===== src/rtl/fir_tapline.sv =====
// N-tap signed direct-form FIR with a valid-qualified sample path, a serially loaded
// double-buffered coefficient bank, saturating output and a 3-stage pipeline.
module fir_tapline #(
   parameter int TAP_SIZE    = 6,
   parameter int NBR_OF_TAPS = 3,
   parameter int X_N_SIZE    = 8,
   parameter int Y_N_SIZE    = 14
) (
   input  logic                       clk,
   input  logic                       reset_n,
   input  logic signed [X_N_SIZE-1:0] x_n,
   input  logic                       s_axis_fir_tvalid,
   input  logic                       s_set_coeffs,
   input  logic signed [TAP_SIZE-1:0] coef_in,
   input  logic                       coef_valid,
   input  logic                       clear,
   output logic signed [Y_N_SIZE-1:0] y_n,
   output logic                       m_axis_fir_tvalid,
   output logic                       sat,
   output logic                       coef_loaded,
   output logic                       busy_cfg
);

   localparam int PROD_W = TAP_SIZE + X_N_SIZE;
   localparam int ACC_W  = PROD_W + $clog2(NBR_OF_TAPS);
   localparam int EXT_W  = (ACC_W > Y_N_SIZE) ? ACC_W : Y_N_SIZE;
   localparam int CNT_W  = $clog2(NBR_OF_TAPS);

   localparam logic [CNT_W-1:0]        LAST_IDX = CNT_W'(NBR_OF_TAPS - 1);
   localparam logic signed [EXT_W-1:0] Y_MAX    = {{(EXT_W-Y_N_SIZE+1){1'b0}}, {(Y_N_SIZE-1){1'b1}}};
   localparam logic signed [EXT_W-1:0] Y_MIN    = {{(EXT_W-Y_N_SIZE+1){1'b1}}, {(Y_N_SIZE-1){1'b0}}};

   typedef enum logic [1:0] {IDLE, LOAD, COMMIT, WAIT} cfg_state_t;

   cfg_state_t                 state;
   logic [CNT_W-1:0]           cnt;
   logic signed [TAP_SIZE-1:0] shadow [NBR_OF_TAPS];
   logic signed [TAP_SIZE-1:0] active [NBR_OF_TAPS];

   logic signed [X_N_SIZE-1:0] dly    [NBR_OF_TAPS];
   logic signed [PROD_W-1:0]   prod_c [NBR_OF_TAPS];
   logic signed [PROD_W-1:0]   prod   [NBR_OF_TAPS];
   logic                       v_dly;
   logic                       v_prod;

   logic signed [EXT_W-1:0]    acc;
   logic signed [Y_N_SIZE-1:0] y_c;
   logic                       sat_c;

   always_ff @(posedge clk) begin
      if (!reset_n) begin
         state       <= IDLE;
         cnt         <= '0;
         coef_loaded <= 1'b0;
         busy_cfg    <= 1'b0;
         for (int unsigned i = 0; i < NBR_OF_TAPS; i++) begin
            shadow[i] <= '0;
            active[i] <= '0;
         end
         active[0] <= TAP_SIZE'(1);
      end else begin
         coef_loaded <= 1'b0;
         case (state)
            IDLE: begin
               cnt <= '0;
               if (s_set_coeffs) begin
                  state    <= LOAD;
                  busy_cfg <= 1'b1;
               end
            end
            LOAD: begin
               if (!s_set_coeffs) begin
                  state    <= IDLE;
                  busy_cfg <= 1'b0;
                  cnt      <= '0;
                  for (int unsigned i = 0; i < NBR_OF_TAPS; i++) begin
                     shadow[i] <= '0;
                  end
               end else if (coef_valid) begin
                  shadow[cnt] <= coef_in;
                  cnt         <= cnt + 1'b1;
                  if (cnt == LAST_IDX) begin
                     state <= COMMIT;
                  end
               end
            end
            COMMIT: begin
               for (int unsigned i = 0; i < NBR_OF_TAPS; i++) begin
                  active[i] <= shadow[i];
               end
               coef_loaded <= 1'b1;
               cnt         <= '0;
               state       <= WAIT;
            end
            WAIT: begin
               if (!s_set_coeffs) begin
                  state    <= IDLE;
                  busy_cfg <= 1'b0;
               end
            end
            default: begin
               state    <= IDLE;
               busy_cfg <= 1'b0;
            end
         endcase
      end
   end

   always_ff @(posedge clk) begin
      if (!reset_n || clear) begin
         v_dly <= 1'b0;
         for (int unsigned i = 0; i < NBR_OF_TAPS; i++) begin
            dly[i] <= '0;
         end
      end else begin
         v_dly <= s_axis_fir_tvalid;
         if (s_axis_fir_tvalid) begin
            dly[0] <= x_n;
            for (int unsigned i = 1; i < NBR_OF_TAPS; i++) begin
               dly[i] <= dly[i-1];
            end
         end
      end
   end

   // The whole bank is read at this stage only, so every output uses a single bank.
   always_comb begin
      for (int unsigned k = 0; k < NBR_OF_TAPS; k++) begin
         prod_c[k] = $signed({{X_N_SIZE{active[k][TAP_SIZE-1]}}, active[k]}) *
                     $signed({{TAP_SIZE{dly[k][X_N_SIZE-1]}}, dly[k]});
      end
   end

   always_ff @(posedge clk) begin
      if (!reset_n) begin
         v_prod <= 1'b0;
         for (int unsigned k = 0; k < NBR_OF_TAPS; k++) begin
            prod[k] <= '0;
         end
      end else begin
         v_prod <= v_dly & ~clear;
         for (int unsigned k = 0; k < NBR_OF_TAPS; k++) begin
            prod[k] <= prod_c[k];
         end
      end
   end

   always_comb begin
      acc = '0;
      for (int unsigned k = 0; k < NBR_OF_TAPS; k++) begin
         acc = acc + {{(EXT_W-PROD_W){prod[k][PROD_W-1]}}, prod[k]};
      end
      sat_c = 1'b0;
      y_c   = Y_N_SIZE'(acc);
      if (acc > Y_MAX) begin
         sat_c = 1'b1;
         y_c   = Y_N_SIZE'(Y_MAX);
      end else if (acc < Y_MIN) begin
         sat_c = 1'b1;
         y_c   = Y_N_SIZE'(Y_MIN);
      end
   end

   always_ff @(posedge clk) begin
      if (!reset_n) begin
         y_n               <= '0;
         sat               <= 1'b0;
         m_axis_fir_tvalid <= 1'b0;
      end else begin
         m_axis_fir_tvalid <= v_prod & ~clear;
         if (v_prod && !clear) begin
            y_n <= y_c;
            sat <= sat_c;
         end
      end
   end

endmodule


===== config.mk =====
export PLATFORM = ihp-sg13g2
export DESIGN_NAME = fir_tapline
export DESIGN_NICKNAME = d
export VERILOG_FILES = /design/src/rtl/fir_tapline.sv
export SDC_FILE = /design/constraint.sdc
export NUM_CORES = 1
export LEC_CHECK = 0
export ABC_AREA = 1
export BUFFER_PORTS_ARGS = -buffer_cell sg13g2_buf_2
export CELL_PAD_IN_SITES_DETAIL_PLACEMENT = 0
export CELL_PAD_IN_SITES_GLOBAL_PLACEMENT = 2
export CORE_UTILIZATION = 35
export CTS_CLUSTER_SIZE = 6
export DETAILED_ROUTE_END_ITERATION = 8
export PLACE_DENSITY_LB_ADDON = 0.1
export SYNTH_ARGS = -nofsm -noshare
export SYNTH_HDL_FRONTEND = slang
export SYNTH_SLANG_ARGS = --single-unit

===== constraint.sdc =====
create_clock -name clk -period 3.2 [get_ports clk]
set_input_delay 0 -clock clk [delete_from_list [all_inputs] [get_ports clk]]
set_output_delay 0 -clock clk [all_outputs]
set_load 0.02 [all_outputs]

==> summary.md, run 1 <==
| Metric | Value |
|---|---|
| Outcome | `finished with violations` |
| Failing checks | `fanout limit` |
| Clock latency on the worst-skew pair | `0.37 ns` |
| Final instance area | `22500 sq um` |
| GRT Overall Usage | `0.0695` |
| Area growth, synth to finish | `12.5%` |
| Total die area | `approximately 75000 sq um` |
| Relative slew slack | `0.780` |
| PnR Total Power | `4.40 mW` |
| Syn Std Cell Area | `around 20000 sq um` |
| Routed Metal2 length | `20400 um` |
| Number of synthesized register bits | `126` |
| Synth top area share | `0.309` |
| Critical-path maximum fanout | `8` |
| Final Wtd Congestion | `roughly 0.48` |
| Total net switching power | `0.720 mW` |
| Tapcell Cnt | `0` |
| Detailed Route Iter0 Violations | `about 330` |
| Slew Limit Fails | `0` |
| Grt ovf | `0` |
| Worst slew pin tran | `0.552 ns` |
| Post-CTS Setup Inserts | `0` |
| Post-layout util | `0.402` |
| DR vias/cell | `5.32` |
| Max Used Layer | `Metal4` |
| Sequential share of the synthesized area | `0.309` |
| CTS tree | `done` |
| Worst clock skew | `approximately 0.0079 ns` |
| Number of global-route vias before repair | `10100` |
| Clock share of power | `0.479` |
| Setup crit start kind | `flip-flop` |
| Post-route ant nets | `0` |
| DRC viols | `0` |
| Sequential Power Share | `0.491` |
| Yosys synthesis warning count | `3` |
| Share of cells above drive strength 1 | `0.0902` |
| DR WL Metal3 | `~19000 um` |
| Die Span Y | `274 um` |
| # port buffers | `37` |
| PD cells | `196 nW/um^2` |
| Top cells by area, synth | `dfrbpq_1, xnor2_1, nand2_1` |
| Diode count | `0` |
| Static leakage power | `2170 nW` |
| Critical path type | `reg2reg` |
| Commonest non-fill, non-tap cell in the layout | `nand2_1` |
| First-pass GRT wire length | `between 60000 and 70000 um` |
| Nets | `between 1500 and 2000` |
| FP Rows | `62` |
| Distinct cells, synth | `32` |
| Num CTS Buffers | `49` |
| Comb pwr share | `0.029` |
| Worst path slowest cell | `buf_1` |
| RSZ-0062 raised after global routing | `no` |
| Sw Share | `0.163` |
| # setup viols final | `0` |
| Most used cell along the critical path | `nand2_2` |
| Most frequent cells in the layout | `nand2_1, inv_1, xnor2_1` |
| Detailed Place HPWL | `31900 um` |
| Core area | `approximately 56000 sq um` |
| Part of the cycle the worst path needs | `0.831` |
| Area leader, netlist | `dfrbpq_1` |
| Synthesized area per cell | `12.7 sq um` |
| Hold Buf Count CTS | `20` |
| Max_cap viols | `0` |
| Total wire length | `39000 um` |
| H-tree levels | `5` |
| Clock transition at path regs | `0.03 ns` |
| Min-delay worst type | `in2reg` |
| Initial antenna violation count | `0` |
| Worst EP required | `3.44 ns` |
| Crit end category | `flip-flop` |
| Final Hold Viols | `0` |
| Die width | `~270 um` |
| Max Fclk | `0.376 GHz` |
| Total clock sinks | `126` |
| Ys flop type | `dfrbpq_1` |
| Crit path max-delay family | `simple AND/OR/NAND/NOR gates` |
| IO Pins | `38` |
| Initial Utilization | `0.358` |
| Placed Area | `between 20000 and 25000 sq um` |
| Pins over their fanout limit | `1` |
| Crit path largest cell delay | `between 0.2 and 0.25 ns` |
| Worst path cell trace | `buf_1 -> nand2_1 -> nor2_1 -> nand3_1 -> nand2_2 -> nand2_2 -> and2_1 -> xnor2_1 -> xnor2_1 -> xor2_1 -> xor2_1 -> o21ai_1 -> nand2_2 -> nand2_2 -> nand2_2 -> nand2_2 -> nand2_2 -> nand3_1 -> nand3_1 -> nand2_2 -> nand2_2 -> nand2_2 -> nor2b_2` |
| Post-CTS Resized | `0` |
| Worst EP arrival | `2.90 ns` |
| Fin crit period | `2.66 ns` |
| Int Pwr | `3.68 mW` |
| CP bufs+invs | `1` |
| Clock Path Buffers | `3` |
| Metal4 wire len | `163 um` |
| Pre-antenna DRT Iters | `4` |
| Worst VDD drop | `4710 uV` |
| Largest net degree at the start of global routing | `17` |
| Routed wire length per instance | `21.9 um` |
| Root buffer cell | `buf_8` |
| Setup TNS | `0 ns` |
| Cell count after synthesis | `1572` |
| Via count | `9496` |
## worst min-delay path, stage by stage
cell           delay, ns
dlygate4sd3_1       0.36
buf_2               0.08
nand2_1             0.04
o21ai_1             0.04
## sequential cells by signal, indices dropped and copies added (netlist names)
signal	cells
y_n	14
dly	24
m_axis_fir_tvalid	1
prod	42
active	18
state	2
busy_cfg	1
shadow	18
v_prod	1
cnt	2
v_dly	1
coef_loaded	1
sat	1
## metal layers
| metal | vias to the layer above | global-route usage |
|---|---|---|
| Metal2 | 4162 | 0.160 |
| Metal5 | - | 0 |
| Metal3 | 32 | 0.122 |
| Metal4 | 0 | 0 |
| Metal1 | 5302 | - |
## metrics by stage
stage               setup slack [ns]  hold slack (ns)  cells
floorplan                      0.972           0.0994   1697
global placement               0.571            0.168   1714
detailed placement             0.546            0.167   1714
CTS                            0.531            0.150   1785
global route                   0.202            0.158   1785
finish                         0.540            0.175   1785
## power groups by stage
stage | Sequential [mW] | Clock (mW) | Combinational, mW
finish | 2.16 | 2.11 | 0.130
global route | 2.16 | 2.22 | 0.147
CTS | 2.16 | 2.15 | 0.130
detailed placement | 2.18 | 0 | 0.115
global placement | 2.18 | 0 | 0.115
floorplan | 2.18 | 0 | 0.0873
## cell families (layout without fill, tap and decap cells)
logic type | after synthesis | after routing | share of synthesized area
AO/OA/AOI/OAI | 253 | 253 | 0.122
flip-flops | 126 | 126 | 0.309
buffers and inverters | 251 | 339 | 0.0977
AND/OR/NAND/NOR | 684 | 684 | 0.284
XOR/XNOR | 257 | 257 | 0.187
other | 1 | 126 | 0.000364
## cell usage after synthesis, types with 3 or more instances
master    instances
xnor2_1         169
inv_2             8
a21oi_1          68
a21o_1           27
and3_1            4
nor3_1           34
a21oi_2           3
nand3_1          64
nand2b_1         36
and2_1           30
or2_1             6
buf_8            19
dfrbpq_1        126
nand2_2          56
nor2_2            3
nor2_1           83
buf_2             9
a22oi_1          14
inv_1           176
nand3b_1          6
nand2_1         302
buf_4             5
buf_1            30
o21ai_1         141
nor2b_1          56
xor2_1           88
## path summary, 6_finish.rpt
kind	start	slack [ns]	to	cells after the start
setup / recovery	active[0][3]	0.54	prod[0][13]	23
hold / removal	x_n[7]	0.17	dly[0][7]	4
setup reg to reg	active[0][3]	0.54	prod[0][13]	23
hold reg to reg	v_dly	0.28	v_prod	1
## layout make-up
class                           instances  area (sq um)
Timing Repair Buffer                  102           989
Multi-Input combinational cell       1194         11800
Tie cell                              126           914
Fill cell                            3657         33300
Sequential cell                       126          6170
Clock inverter                          2          10.9
Clock buffer                           49          1500
Inverter                              186          1040
No activity file was read; power rests on OpenSTA's default activity.
==> run 2: changes to the inputs <==
- clock period: 3.2 -> 2.4 ns (I/O delays scaled with it)
==> run 2 against run 1 <==
  * The run ends with fanout limit, setup timing unresolved
  * Sequential power is 34% higher
  * Sequential share of layout area is 2.4 points lower
  * Fmax is 9.0% higher
  * Register-to-register slack worse by 0.58 ns
  * Setup slack worse by 0.58 ns
  * First-iteration DRC count is 16% higher
  * Routed wire length is 4.2% higher
  * Non-clock buffer count is 274 higher
  * Die area stayed put
  * Cell area is 11% higher
  * Critical path type unchanged
  * Critical endpoint is now prod[0][40]
==> summary.md, run 2 (synthesized netlist as in run 1, its figures left out) <==
| Metric | Value |
|---|---|
| Outcome | `finished with violations` |
| Failing checks | `fanout limit, setup timing` |
| H-tree levels | `5` |
| Num CTS Buffers | `49` |
| Detailed Place HPWL | `32800 um` |
| Tapcell Cnt | `0` |
| Final instance area | `24800 sq um` |
| Min-Delay Startpoint | `x_n[2]` |
| # port buffers | `37` |
| Setup ws final | `-0.0417 ns` |
| Nets | `2079` |
| Clock latency on the worst-skew pair | `0.37 ns` |
| Part of the cycle the worst path needs | `1.02` |
| R2r startpoint | `active[0][16]` |
| Worst VDD drop | `13400 uV` |
| Number of global-route vias before repair | `10800` |
| FP Rows | `62` |
| Max reg flops | `42` |
| Hold Slack | `0.176 ns` |
| IO Pins | `38` |
| Pins over their fanout limit | `1` |
| Share of cells above drive strength 1 | `0.130` |
| Most used cell along the critical path | `nand2_2` |
| Total die area | `75000 sq um` |
| Critical-path maximum fanout | `5` |
| Worst path slowest cell | `dfrbpq_2` |
| Die Span Y | `274 um` |
| Clock Path Buffers | `3` |
| Fin crit period | `approximately 2.4 ns` |
| Crit end category | `flip-flop` |
| FF-to-FF path depth | `26` |
| Worst EP arrival | `2.69 ns` |
| Total wire length | `40700 um` |
| Static leakage power | `~2000 nW` |
| Largest net degree at the start of global routing | `17` |
| Setup crit start kind | `flip-flop` |
| Pre-antenna DRT Iters | `4` |
| DR vias/cell | `5.03` |
| Initial Utilization | `0.358` |
| DRC viols | `0` |
| RSZ-0062 raised after global routing | `yes` |
| Post-route ant nets | `0` |
| Final Wtd Congestion | `0.482` |
| Worst clock skew | `0.0107 ns` |
| Reg-to-reg critical path endpoint | `prod[0][40]` |
| Max_cap viols | `0` |
| Area growth, synth to finish | `24.4%` |
| Grt ovf | `0` |
| Clock transition at path regs | `0.02 ns` |
| Routed Metal2 length | `~22000 um` |
| DR WL Metal3 | `18500 um` |
| Initial antenna violation count | `0` |
| Max Fclk | `0.410 GHz` |
| Hold path cells | `4` |
| Non-Filler Instances | `2059` |
| # setup viols final | `2` |
| Hold Path Sink | `dly[0][2]` |
| First-pass GRT wire length | `65100 um` |
| Reg with most FFs | `prod` |
| Crit path largest cell delay | `0.22 ns` |
| Detailed Route Iter0 Violations | `~380` |
| Root buffer cell | `buf_8` |
| Worst EP required | `2.65 ns` |
| Via count | `10400` |
| Most frequent cells in the layout | `buf_1, nand2_1, inv_1` |
| FF-to-FF setup slack | `-0.04 ns` |
| PD cells | `between 200 and 250 nW/um^2` |
| Routed wire length per instance | `19.8 um` |
| Min-delay worst type | `in2reg` |
| Slew Limit Fails | `0` |
| Commonest non-fill, non-tap cell in the layout | `buf_1` |
| Diode count | `0` |
| CTS tree | `done` |
| Placed Cells | `1880` |
| Total clock sinks | `between 100 and 150` |
| Core area | `55800 sq um` |
| Final Hold Viols | `0` |
| Critical Path Source | `active[0][16]` |
| Worst slew pin tran | `around 0.66 ns` |
| Biggest regs | `prod: 42 flops, dly: 24 flops` |
| GRT Overall Usage | `0.0724` |
| Relative slew slack | `0.735` |
| Die width | `around 270 um` |
| Metal4 wire len | `583 um` |
| Critical path type | `reg2reg` |
| Placed Area | `21900 sq um` |
==> run 2: metal layers <==
layer,vias to the layer above,part of all wire,GRT usage
Metal1,5865,-,-
Metal2,4424,0.53,0.170
Metal3,78,0.46,0.123
Metal4,0,0.014,0.000680
Metal5,-,0,0
==> run 2: worst max-delay path, delay by kind of cell, from the launching register on <==
kind,cells,cell delay (ns)
AOI/OAI and AO/OA,1,0.08
and+or+nand+nor,16,0.92
buffers and inverters,3,0.28
xor gates and xnor gates,6,0.83
DFF,1,0.22
==> run 2: power breakdown <==
part / internal [mW] / switching [mW] / total, mW
clock network: 1.97 / 0.818 / 2.79
logic: 0.0708 / 0.113 / 0.184
registers: 2.87 / 0.0136 / 2.89
==> run 2: timing repair <==
item / 4_1_cts / 5_1_grt
hold buffers: 19 / 0
setup buffers: 64 / 63
gates resized for setup: 21 / 80
endpoints found under the hold margin: 34 / 0
pin swaps: 25 / 88
endpoints found under the setup margin: 6 / 33
==> run 2: cell type report <==
class | instances | area [sq um]
clock buffer | 49 | 1500
clock inverter | 2 | 10.9
fill | 3650 | 31000
inverter | 186 | 1050
multi-input combinational | 1194 | 12000
sequential | 126 | 6230
tie | 126 | 914
timing repair buffer | 376 | 3090
==> run 2: how the worst max path moves through the flow <==
stage | end | cells past startpoint
after floorplan | prod[0][12] | 23
after global placement | prod[0][40] | 20
after detailed placement | prod[0][40] | 20
after CTS | prod[0][40] | 26
after global routing | prod[0][40] | 27
final | prod[0][40] | 26
==> run 2: metrics by stage <==
| stage | util | setup TNS, ns | worst slack (ns) | power [mW] |
|---|---|---|---|---|
| floorplan | - | 0 | 0.172 | 3.02 |
| global placement | 0.392 | -0.273 | -0.0795 | 3.06 |
| detailed placement | 0.392 | -0.458 | -0.121 | 3.06 |
| CTS | 0.434 | -0.00761 | -0.00761 | 5.92 |
| global route | 0.445 | -5.41 | -0.261 | 6.05 |
| finish | 0.445 | -0.0570 | -0.0417 | 5.87 |
==> run 3: changes to the inputs <==
- ABC_AREA: 1 -> not set
==> run 3 against run 2 <==
  * First-iteration DRC count increased by 36%
  * Utilization fell by 3.9 points
  * Synthesized area grew 17%
  * The run still ends with fanout limit, setup timing unresolved
  * Critical path type unchanged
  * Non-clock buffer count is 38 lower
  * Power about the same
  * Combinational power barely moved
  * Sequential cell count stayed put
  * Setup slack better by 0.029 ns
  * Routed wire length increased by 22%
==> summary.md, run 3 <==
| Metric | Value |
|---|---|
| Worst EP required | `2.65 ns` |
| Comb pwr share | `0.032` |
| Pre-antenna DRT Iters | `5` |
| Total die area | `86300 sq um` |
| Top cells by area, synth | `dfrbpq_1, xnor2_1, nand2_1` |
| Number of synthesized register bits | `126` |
| PD cells | `217 nW/um^2` |
| Crit path largest cell delay | `~0.22 ns` |
| Setup ws final | `-0.0129 ns` |
| Worst clock skew | `0.0123 ns` |
| Final Hold Viols | `0` |
| Relative slew slack | `0.804` |
| Worst slew pin tran | `0.490 ns` |
| H-tree levels | `5` |
| Largest net degree at the start of global routing | `17` |
| GRT Overall Usage | `0.0763` |
| Core area | `about 66000 sq um` |
| Post-layout util | `0.406` |
| # port buffers | `37` |
| Setup crit start kind | `flip-flop` |
| Area growth, synth to finish | `15.0%` |
| Synthesized area per cell | `roughly 13 sq um` |
| Placed Area | `24200 sq um` |
| Most used cell along the critical path | `buf_1` |
| Total wire length | `49700 um` |
| Share of cells above drive strength 1 | `0.108` |
| Worst VDD drop | `5400 uV` |
| Max reg flops | `between 40 and 50` |
| Synth top area share | `0.263` |
| FP Rows | `68` |
| Clock share of power | `0.476` |
| Clock Path Buffers | `3` |
| Sw Share | `0.161` |
| Clock latency on the worst-skew pair | `0.38 ns` |
| # setup viols final | `7` |
| IO Pins | `38` |
| Diode count | `0` |
| Initial Utilization | `0.353` |
| Synth cell count leaders | `nand2_1, xnor2_1, nor2_1, o21ai_1, dfrbpq_1` |
| Routed wire length per instance | `22.6 um` |
| DR vias/cell | `5.67` |
| Critical path type | `reg2reg` |
| CTS tree | `done` |
| Yosys synthesis warning count | `3` |
| Total clock sinks | `126` |
| Commonest non-fill, non-tap cell in the layout | `nand2_1` |
| Part of the cycle the worst path needs | `1.01` |
| Tapcell Cnt | `0` |
| Distinct cells, synth | `39` |
| Hold path cells | `4` |
| Pins over their fanout limit | `1` |
| Sequential share of the synthesized area | `0.263` |
| Placed Cells | `2053` |
| Failing checks | `fanout limit, setup timing` |
| Outcome | `finished with violations` |
| Ys flop type | `dfrbpq_1` |
| Biggest regs | `prod: 42 flops, dly: 24 flops` |
| Root buffer cell | `buf_8` |
| Final instance area | `27000 sq um` |
| Max_cap viols | `0` |
| Slew Limit Fails | `0` |
| Non-Filler Instances | `2194` |
| Int Pwr | `4.92 mW` |
| Nets | `between 2000 and 2500` |
| Crit end category | `flip-flop` |
| Cell count after synthesis | `1868` |
| Detailed Place HPWL | `about 40000 um` |
| Die Span Y | `between 200 and 300 um` |
| DRC viols | `0` |
| Sequential Power Share | `0.492` |
| Grt ovf | `0` |
| Num CTS Buffers | `49` |
| Critical-path maximum fanout | `8` |
| Number of global-route vias before repair | `12500` |
| Static leakage power | `2560 nW` |
| Clock transition at path regs | `0.03 ns` |
| RSZ-0062 raised after global routing | `yes` |
| Worst EP arrival | `between 2 and 3 ns` |
| Total net switching power | `roughly 0.94 mW` |
| Most frequent cells in the layout | `nand2_1, buf_1, xnor2_1` |
| Reg with most FFs | `prod` |
| Via count | `12400` |
| Worst path slowest cell | `nand3_1` |
| Fin crit period | `2.41 ns` |
| First-pass GRT wire length | `a little under 80000 um` |
| Max Fclk | `0.414 GHz` |
| Worst path cell trace | `xnor2_1 -> xnor2_1 -> buf_1 -> buf_1 -> buf_1 -> nand2_1 -> nand3_1 -> nand3_1 -> buf_1 -> a21oi_1 -> a21oi_1 -> nand3_1 -> buf_1 -> nor4_1 -> or4_1 -> nor3_2 -> nor4_2 -> buf_4 -> o21ai_1` |
| Min-delay worst type | `in2reg` |
| FF-to-FF path depth | `19` |
| Detailed Route Iter0 Violations | `a little over 500` |
| Cell with the most instances after synthesis | `nand2_1` |
| Area leader, netlist | `dfrbpq_1` |
| Final Wtd Congestion | `approximately 0.47` |
| Die width | `294 um` |
| Syn Std Cell Area | `23400 sq um` |
| Post-route ant nets | `0` |
| Initial antenna violation count | `0` |
run 3: cell types whose count changed after synthesis, sizes merged, moves of 36 or more:
cell	change
a21oi	+54
a22oi	+52
buf	+123
or2	+46
nand2	-85
nor2	+87
and2	+36
inv	-96
run 3: final cells by class:
cell class | count | area [sq um]
Tie cell | 126 | 914
Sequential cell | 126 | 6220
Clock buffer | 49 | 1500
Fill cell | 4388 | 39400
Multi-Input combinational cell | 1463 | 14900
Inverter | 90 | 492
Timing Repair Buffer | 338 | 2980
Clock inverter | 2 | 10.9
run 3: routing by layer:
metal | wire length (um) | global-route usage | up-vias
Metal1 | - | - | 6750
Metal2 | 26700 | 0.183 | 5561
Metal3 | 22000 | 0.127 | 129
Metal4 | 913 | 0.00109 | 0
Metal5 | 0 | 0 | -
run 3: critical path: cells and delay by family (launching register included):
kind,cells,cell delay (ns)
buffers and inverters,6,0.64
DFF,1,0.19
and+or+nand+nor,8,0.98
xor gates and xnor gates,2,0.25
AOI/OAI and AO/OA,3,0.20
run 3: logic make-up after synthesis:
group	share of synthesized area
AO/OA/AOI/OAI	0.180
XOR/XNOR	0.162
buffers and inverters	0.111
flip-flops	0.263
multiplexers	0.00929
other	0.000310
AND/OR/NAND/NOR	0.275
run 3: per-stage QoR:
step                      total power, mW  setup TNS (ns)  hold WS (ns)  setup slack, ns
after floorplan                      3.01               0         0.105            0.260
after global placement               3.06          -0.305         0.174          -0.0416
after detailed placement             3.06          -0.573         0.173          -0.0744
after CTS                            5.91               0         0.121          0.00292
after global routing                 6.06           -3.38         0.121           -0.241
final                                5.86         -0.0452         0.166          -0.0129
run 3: path summary, 6_finish.rpt:
path	slack, ns	to	from
max	-0.01	y_n[7]	prod[0][23]
min	0.17	dly[0][6]	x_n[6]
max reg2reg	-0.01	y_n[7]	prod[0][23]
min reg2reg	0.28	v_prod	v_dly
run 3: power groups by stage:
stage / registers, mW / clock network (mW) / logic, mW
final: 2.88 / 2.79 / 0.187
after global routing: 2.88 / 2.96 / 0.213
after CTS: 2.88 / 2.85 / 0.184
after detailed placement: 2.90 / 0 / 0.161
after global placement: 2.90 / 0 / 0.161
after floorplan: 2.89 / 0 / 0.111
run 3: repair_timing:
item	CTS	global route
resized for setup	2	113
setup buffers	5	61
setup endpoints to repair	14	33
endpoints found under the hold margin	47	0
pin swaps	6	100
hold buffers	24	0
